--- src/rtl/ahb3lite_dma_scheduler_if.sv ---
// Bundle of requester, FIFO-status and AHB-master command signals for the DMA scheduler.
// Every strobe (o_gnt, o_done, o_err, o_NewCommandOn, i_Master_Done) is a one-cycle pulse with no back-pressure.
interface ahb3lite_dma_scheduler_if #(
  parameter int LEN_W = 6
);
  logic [1:0]       i_req;
  logic [LEN_W-1:0] i_len0;
  logic [LEN_W-1:0] i_len1;
  logic [31:0]      i_addr0;
  logic [31:0]      i_addr1;
  logic [5:0]       i_fifo_count;
  logic             i_Master_Done;
  logic [1:0]       o_gnt;
  logic [1:0]       o_done;
  logic [1:0]       o_err;
  logic             o_NewCommandOn;
  logic [LEN_W-1:0] o_RCC_BUFFER_LENGTH;
  logic [15:0]      o_RCC_DMA_ADDR_HIGH;
  logic [15:0]      o_RCC_DMA_ADDR_LOW;
  logic             o_busy;
  logic [1:0]       o_dbg_state;

  // master: the scheduler itself; slave: requesters, FIFO and AHB master around it
  modport master (
    input  i_req, i_len0, i_len1, i_addr0, i_addr1, i_fifo_count, i_Master_Done,
    output o_gnt, o_done, o_err, o_NewCommandOn, o_RCC_BUFFER_LENGTH,
           o_RCC_DMA_ADDR_HIGH, o_RCC_DMA_ADDR_LOW, o_busy, o_dbg_state
  );

  modport slave (
    output i_req, i_len0, i_len1, i_addr0, i_addr1, i_fifo_count, i_Master_Done,
    input  o_gnt, o_done, o_err, o_NewCommandOn, o_RCC_BUFFER_LENGTH,
           o_RCC_DMA_ADDR_HIGH, o_RCC_DMA_ADDR_LOW, o_busy, o_dbg_state
  );
endinterface

--- src/rtl/ahb3lite_dma_scheduler.sv ---
// Two-requester round-robin DMA command scheduler in front of an AHB-Lite master.
// Issues a command only when the read FIFO has room for the whole buffer; aborts on a WAIT timeout.
module ahb3lite_dma_scheduler #(
  parameter int LEN_W      = 6,
  parameter int FIFO_DEPTH = 32,
  parameter int TIMEOUT    = 255
) (
  input  logic HCLK,
  input  logic HRESETn,
  ahb3lite_dma_scheduler_if.master bus
);
  localparam logic [1:0] S_IDLE  = 2'd0;
  localparam logic [1:0] S_ISSUE = 2'd1;
  localparam logic [1:0] S_WAIT  = 2'd2;
  localparam logic [1:0] S_DONE  = 2'd3;

  localparam int         CMP_W   = (LEN_W > 7) ? LEN_W : 7;
  localparam logic [6:0] DEPTH_C = 7'(FIFO_DEPTH);
  localparam logic [7:0] TOUT_C  = 8'(TIMEOUT);

  logic [1:0]       r_state;
  logic             r_ptr;
  logic             r_winner;
  logic             r_abort;
  logic [7:0]       r_cnt;
  logic [LEN_W-1:0] r_len;
  logic [15:0]      r_addr_hi;
  logic [15:0]      r_addr_lo;
  logic [1:0]       r_gnt;
  logic [1:0]       r_done;
  logic [1:0]       r_err;
  logic             r_newcmd;

  logic             w_win;
  logic [LEN_W-1:0] w_win_len;
  logic [31:0]      w_win_addr;
  logic [6:0]       w_space;
  logic             w_issue_ok;

  // On a tie the pointer names the requester that was not served last
  always_comb begin
    w_win = 1'b0;
    case (bus.i_req)
      2'b01:   w_win = 1'b0;
      2'b10:   w_win = 1'b1;
      2'b11:   w_win = r_ptr;
      default: w_win = 1'b0;
    endcase
  end

  assign w_win_len  = w_win ? bus.i_len1  : bus.i_len0;
  assign w_win_addr = w_win ? bus.i_addr1 : bus.i_addr0;

  // An over-range occupancy reading counts as a full FIFO
  assign w_space    = ({1'b0, bus.i_fifo_count} > DEPTH_C) ? 7'd0
                                                           : DEPTH_C - {1'b0, bus.i_fifo_count};
  assign w_issue_ok = CMP_W'(w_space) >= CMP_W'(r_len);

  always_ff @(posedge HCLK or negedge HRESETn) begin
    if (!HRESETn) begin
      r_state   <= S_IDLE;
      r_ptr     <= 1'b0;
      r_winner  <= 1'b0;
      r_abort   <= 1'b0;
      r_cnt     <= 8'd0;
      r_len     <= '0;
      r_addr_hi <= 16'd0;
      r_addr_lo <= 16'd0;
      r_gnt     <= 2'b00;
      r_done    <= 2'b00;
      r_err     <= 2'b00;
      r_newcmd  <= 1'b0;
    end else begin
      r_gnt    <= 2'b00;
      r_done   <= 2'b00;
      r_err    <= 2'b00;
      r_newcmd <= 1'b0;
      case (r_state)
        S_IDLE: begin
          if (bus.i_req != 2'b00) begin
            r_winner  <= w_win;
            r_len     <= w_win_len;
            r_addr_hi <= w_win_addr[31:16];
            r_addr_lo <= w_win_addr[15:0];
            r_gnt     <= {w_win, ~w_win};
            r_abort   <= 1'b0;
            r_state   <= (w_win_len == '0) ? S_DONE : S_ISSUE;
          end
        end
        S_ISSUE: begin
          if (w_issue_ok) begin
            r_newcmd <= 1'b1;
            r_cnt    <= 8'd0;
            r_state  <= S_WAIT;
          end
        end
        S_WAIT: begin
          r_cnt <= r_cnt + 8'd1;
          // Completion is checked first so a same-cycle timeout never turns into an abort
          if (bus.i_Master_Done) begin
            r_state <= S_DONE;
          end else if (r_cnt == TOUT_C) begin
            r_abort <= 1'b1;
            r_state <= S_DONE;
          end
        end
        S_DONE: begin
          if (r_abort) r_err  <= {r_winner, ~r_winner};
          else         r_done <= {r_winner, ~r_winner};
          r_ptr   <= ~r_winner;
          r_state <= S_IDLE;
        end
        default: r_state <= S_IDLE;
      endcase
    end
  end

  assign bus.o_gnt               = r_gnt;
  assign bus.o_done              = r_done;
  assign bus.o_err               = r_err;
  assign bus.o_NewCommandOn      = r_newcmd;
  assign bus.o_RCC_BUFFER_LENGTH = r_len;
  assign bus.o_RCC_DMA_ADDR_HIGH = r_addr_hi;
  assign bus.o_RCC_DMA_ADDR_LOW  = r_addr_lo;
  assign bus.o_busy              = (r_state != S_IDLE);
  assign bus.o_dbg_state         = r_state;
endmodule

--- src/flat_wrapper.sv ---
// flat-port wrapper written by rule: the top's interface ports become plain ports
module ahb3lite_dma_scheduler_flat 
#(
  parameter int LEN_W      = 6,
  parameter int FIFO_DEPTH = 32,
  parameter int TIMEOUT    = 255
)
  (HCLK, HRESETn, bus_i_req, bus_i_len0, bus_i_len1, bus_i_addr0, bus_i_addr1, bus_i_fifo_count, bus_i_Master_Done, bus_o_gnt, bus_o_done, bus_o_err, bus_o_NewCommandOn, bus_o_RCC_BUFFER_LENGTH, bus_o_RCC_DMA_ADDR_HIGH, bus_o_RCC_DMA_ADDR_LOW, bus_o_busy, bus_o_dbg_state);
  ahb3lite_dma_scheduler_if #(.LEN_W(LEN_W)) bus_i ();
  input  logic HCLK;
  input  logic HRESETn;
  input wire logic [$bits(bus_i.i_req)-1:0] bus_i_req;
  input wire logic [$bits(bus_i.i_len0)-1:0] bus_i_len0;
  input wire logic [$bits(bus_i.i_len1)-1:0] bus_i_len1;
  input wire logic [$bits(bus_i.i_addr0)-1:0] bus_i_addr0;
  input wire logic [$bits(bus_i.i_addr1)-1:0] bus_i_addr1;
  input wire logic [$bits(bus_i.i_fifo_count)-1:0] bus_i_fifo_count;
  input wire logic [$bits(bus_i.i_Master_Done)-1:0] bus_i_Master_Done;
  output wire logic [$bits(bus_i.o_gnt)-1:0] bus_o_gnt;
  output wire logic [$bits(bus_i.o_done)-1:0] bus_o_done;
  output wire logic [$bits(bus_i.o_err)-1:0] bus_o_err;
  output wire logic [$bits(bus_i.o_NewCommandOn)-1:0] bus_o_NewCommandOn;
  output wire logic [$bits(bus_i.o_RCC_BUFFER_LENGTH)-1:0] bus_o_RCC_BUFFER_LENGTH;
  output wire logic [$bits(bus_i.o_RCC_DMA_ADDR_HIGH)-1:0] bus_o_RCC_DMA_ADDR_HIGH;
  output wire logic [$bits(bus_i.o_RCC_DMA_ADDR_LOW)-1:0] bus_o_RCC_DMA_ADDR_LOW;
  output wire logic [$bits(bus_i.o_busy)-1:0] bus_o_busy;
  output wire logic [$bits(bus_i.o_dbg_state)-1:0] bus_o_dbg_state;
  assign bus_i.i_req = bus_i_req;
  assign bus_i.i_len0 = bus_i_len0;
  assign bus_i.i_len1 = bus_i_len1;
  assign bus_i.i_addr0 = bus_i_addr0;
  assign bus_i.i_addr1 = bus_i_addr1;
  assign bus_i.i_fifo_count = bus_i_fifo_count;
  assign bus_i.i_Master_Done = bus_i_Master_Done;
  assign bus_o_gnt = bus_i.o_gnt;
  assign bus_o_done = bus_i.o_done;
  assign bus_o_err = bus_i.o_err;
  assign bus_o_NewCommandOn = bus_i.o_NewCommandOn;
  assign bus_o_RCC_BUFFER_LENGTH = bus_i.o_RCC_BUFFER_LENGTH;
  assign bus_o_RCC_DMA_ADDR_HIGH = bus_i.o_RCC_DMA_ADDR_HIGH;
  assign bus_o_RCC_DMA_ADDR_LOW = bus_i.o_RCC_DMA_ADDR_LOW;
  assign bus_o_busy = bus_i.o_busy;
  assign bus_o_dbg_state = bus_i.o_dbg_state;
  ahb3lite_dma_scheduler #(.LEN_W(LEN_W), .FIFO_DEPTH(FIFO_DEPTH), .TIMEOUT(TIMEOUT)) u_core (.HCLK(HCLK), .HRESETn(HRESETn), .bus(bus_i));
endmodule
--- config.mk ---
export PLATFORM = asap7
export DESIGN_NAME = ahb3lite_dma_scheduler_flat
export DESIGN_NICKNAME = d
export VERILOG_FILES = /design/src/rtl/ahb3lite_dma_scheduler_if.sv /design/src/rtl/ahb3lite_dma_scheduler.sv /design/src/flat_wrapper.sv
export SDC_FILE = /design/constraint.sdc
export NUM_CORES = 1
export LEC_CHECK = 0
export ABC_AREA = 1
export ABC_CLOCK_PERIOD_IN_PS = 600
export BUFFER_PORTS_ARGS = -buffer_cell BUFx3_ASAP7_75t_R
export CAP_MARGIN = 20
export CORE_MARGIN = 2
export CORE_UTILIZATION = 50
export CORNER = WC
export DETAILED_ROUTE_END_ITERATION = 10
export PLACE_DENSITY = 0.76
export SYNTH_ARGS = -nofsm -noshare
export SYNTH_HDL_FRONTEND = slang
export SYNTH_SLANG_ARGS = --single-unit
export TNS_END_PERCENT = 1
--- constraint.sdc ---
# times in ps, capacitances in fF
create_clock -name HCLK -period 600 [get_ports HCLK]
set_input_delay 30 -clock HCLK [delete_from_list [all_inputs] [get_ports HCLK]]
set_output_delay 30 -clock HCLK [all_outputs]
set_load 3 [all_outputs]
==> flow_summary.json <==
{
  "antenna_cells": 0,
  "critPathArrivalTime_ps": 587,
  "grt_pass1_vias": 4671,
  "layout_commonest_cell": "BUFx2",
  "crit_required_ps": 668,
  "final_cell_mix": "BUFx2 (141), BUFx3 (134), INVx1 (101), DFFASRHQNx1 (58), TIEHIx1 (58)",
  "route.m3.wl_um": 709,
  "drt_iter0_markers": 164,
  "rsz0062_at_grt": "false",
  "cts_setup_buffers": 0,
  "maxCapViolations": 0,
  "gp_congestion": 0.562,
  "status": "finished clean",
  "dp_hpwl_um": 1020,
  "setup_viol": 0,
  "clk-insertion-delay-late_ps": 95,
  "leakage_nw": 817,
  "tightest_slew_ps": 208,
  "syn_area_um2": 52.4,
  "r2r_slack_ps": 81,
  "drtPass1Iterations": 4,
  "nets": 818,
  "synth-async-reset-ratio": 1.00,
  "drv_slew": 0,
  "min_from": "bus_i_req[0]",
  "cts_tree": "done",
  "fmax_mhz": 1930,
  "grt_pass1_wl_um": 2250,
  "power_mw": 0.580,
  "critPathLaunch": "u_core.bus.o_dbg_state[0]",
  "yosys.cell_types.count": 27,
  "setup_tns_ps": 0,
  "syn2layout_area_growth_pct": 50.7,
  "hold_viol_final": 0,
  "drc": 0,
  "clkSlewWorstSetupHoldPaths_ps": 49,
  "m4_wirelength_um": 228,
  "powerDensity_nw_per_um2": 7340,
  "syn_area_per_cell_um2": 0.128,
  "end_kind": "flip-flop",
  "synth_top_area_share": 0.420,
  "routed_wl_um": 1470,
  "ys_warn_count": 1,
  "start_util": 0.517,
  "r2r-start": "u_core.bus.o_dbg_state[0]",
  "cts_root_buf": "BUFx2",
  "grt_start_max_net_pins": 41,
  "dieArea_um2": 203,
  "clk_path_buf_depth": 2,
  "maxSlewHeadroom": 0.351,
  "syn_inst": 410,
  "yosysTopAreaCell": "DFFASRHQNx1",
  "vdd_drop_max_uv": 3120,
  "drive_gt1_frac": 0.424,
  "ys.flop_type": "DFFASRHQNx1",
  "vias": 4885,
  "design.portCount": 135,
  "utilization": 0.779,
  "ys_ff_latch": 58,
  "path_class": "reg -> reg",
  "wl_m2_um": 433,
  "grt-ovfl-total": 0,
  "fin_crit_sh": 0.865,
  "die_height_um": 14.2,
  "wire_per_inst_um": 1.82,
  "cts_sinks": 58,
  "hold_path_class": "in -> reg",
  "via_per_inst": 6.04,
  "h-tree-depth": 3,
  "cts_buffers": 9,
  "fin_skew_ps": 7.98,
  "die_x_um": 14.2,
  "startpoint_type": "flip-flop",
  "seq_area_frac_synth": 0.420,
  "period_needed_ps": 519,
  "cp_max_fo": 34,
  "fillers": 450,
  "grt_use_total": 0.0873,
  "port_buffers": 134,
  "ant_nets": 0,
  "cts_hold_buffers": 116,
  "highest_layer": "M7",
  "coreArea_um2": 101,
  "rows": 37,
  "synthTopCellsByArea": "DFFASRHQNx1 (42%), NOR2x1 (9.5%), OAI22x1 (8.9%)"
}
## Yosys cell counts, drive strengths merged, types with 4 or more instances
library cell,n
AOI21,14
OAI21,21
NAND3,5
AND3,8
NOR2,60
OAI22,32
DFFASRHQN,58
INV,103
AO21,49
OR3,4
NAND2,11
AND2,8
OA211,6
BUF,16
## state kept, by name (all words and copies together), names as in the netlist
signal and flops:
u_core.bus.o_done 2, u_core.bus.o_gnt 2, u_core.r_winner 1, u_core.bus.o_NewCommandOn 1
u_core.bus.o_RCC_BUFFER_LENGTH 6, u_core.bus.o_dbg_state 2, u_core.r_ptr 1, u_core.r_abort 1
u_core.bus.o_RCC_DMA_ADDR_LOW 16, u_core.r_cnt 8, u_core.bus.o_RCC_DMA_ADDR_HIGH 16, u_core.bus.o_err 2
## logic make-up (layout without fill, tap and decap cells)
group	count (synthesis)	count (layout)	share of synthesized area
AOI/OAI and AO/OA	127	127	0.273
buffers and inverters	119	387	0.109
and+or+nand+nor	100	100	0.183
DFF	58	58	0.420
xor gates and xnor gates	4	4	0.0122
adders and majority gates	1	1	0.00250
other	1	58	0.000835
## per-layer routing
metal | vias to the layer above | global-route usage
M1 | 1886 | -
M2 | 2549 | 0.159
M3 | 369 | 0.171
M4 | 77 | 0.0601
M5 | 2 | 0.0401
M6 | 2 | 0.000308
M7 | - | 0.00203
## final cells by class
class	instances	area, um^2	share of cell area
Timing Repair Buffer	269	21.8	0.275
Sequential cell	58	22.0	0.278
Tap cell	74	2.16	0.0273
Clock inverter	4	0.292	0.00369
Tie cell	58	2.54	0.0321
Inverter	103	4.53	0.0574
Clock buffer	11	1.06	0.0135
Multi-Input combinational cell	232	24.7	0.312
## final timing paths
path                                                           to  cells past startpoint
worst min register to register                    u_core.r_cnt[7]                      1
max in group asynchronous       u_core.bus.o_RCC_BUFFER_LENGTH[1]                      5
worst max register to register  u_core.bus.o_RCC_DMA_ADDR_HIGH[7]                      7
worst max-delay path            u_core.bus.o_RCC_DMA_ADDR_HIGH[7]                      7
min in group asynchronous       u_core.bus.o_RCC_DMA_ADDR_HIGH[4]                      5
worst min-delay path                    u_core.bus.o_dbg_state[1]                      5
## where the power goes
group / internal (mW) / total (mW) / switching, mW
Clock: 0.0249 / 0.0590 / 0.0341
Sequential: 0.145 / 0.182 / 0.0366
Combinational: 0.162 / 0.339 / 0.176
## critical path, stage by stage, from the launching register on
cell and delay, ps:
DFFASRHQNx1 122, AND2x2 48, INVx2 23, NOR2x2 64, INVx2 100, AO21x1 59, OAI22x1 22, BUFx2 36
## stage by stage
step	hold WS, ps	area (um^2)	instances	setup slack [ps]
floorplan	1.75	54.9	467	160
global placement	64.9	68.0	663	134
detailed placement	65.6	68.0	663	127
CTS	0.00118	77.9	794	92.6
global route	0.270	79.0	809	65.5
finish	2.83	79.0	809	81.2
No activity file was read; power rests on OpenSTA's default activity.
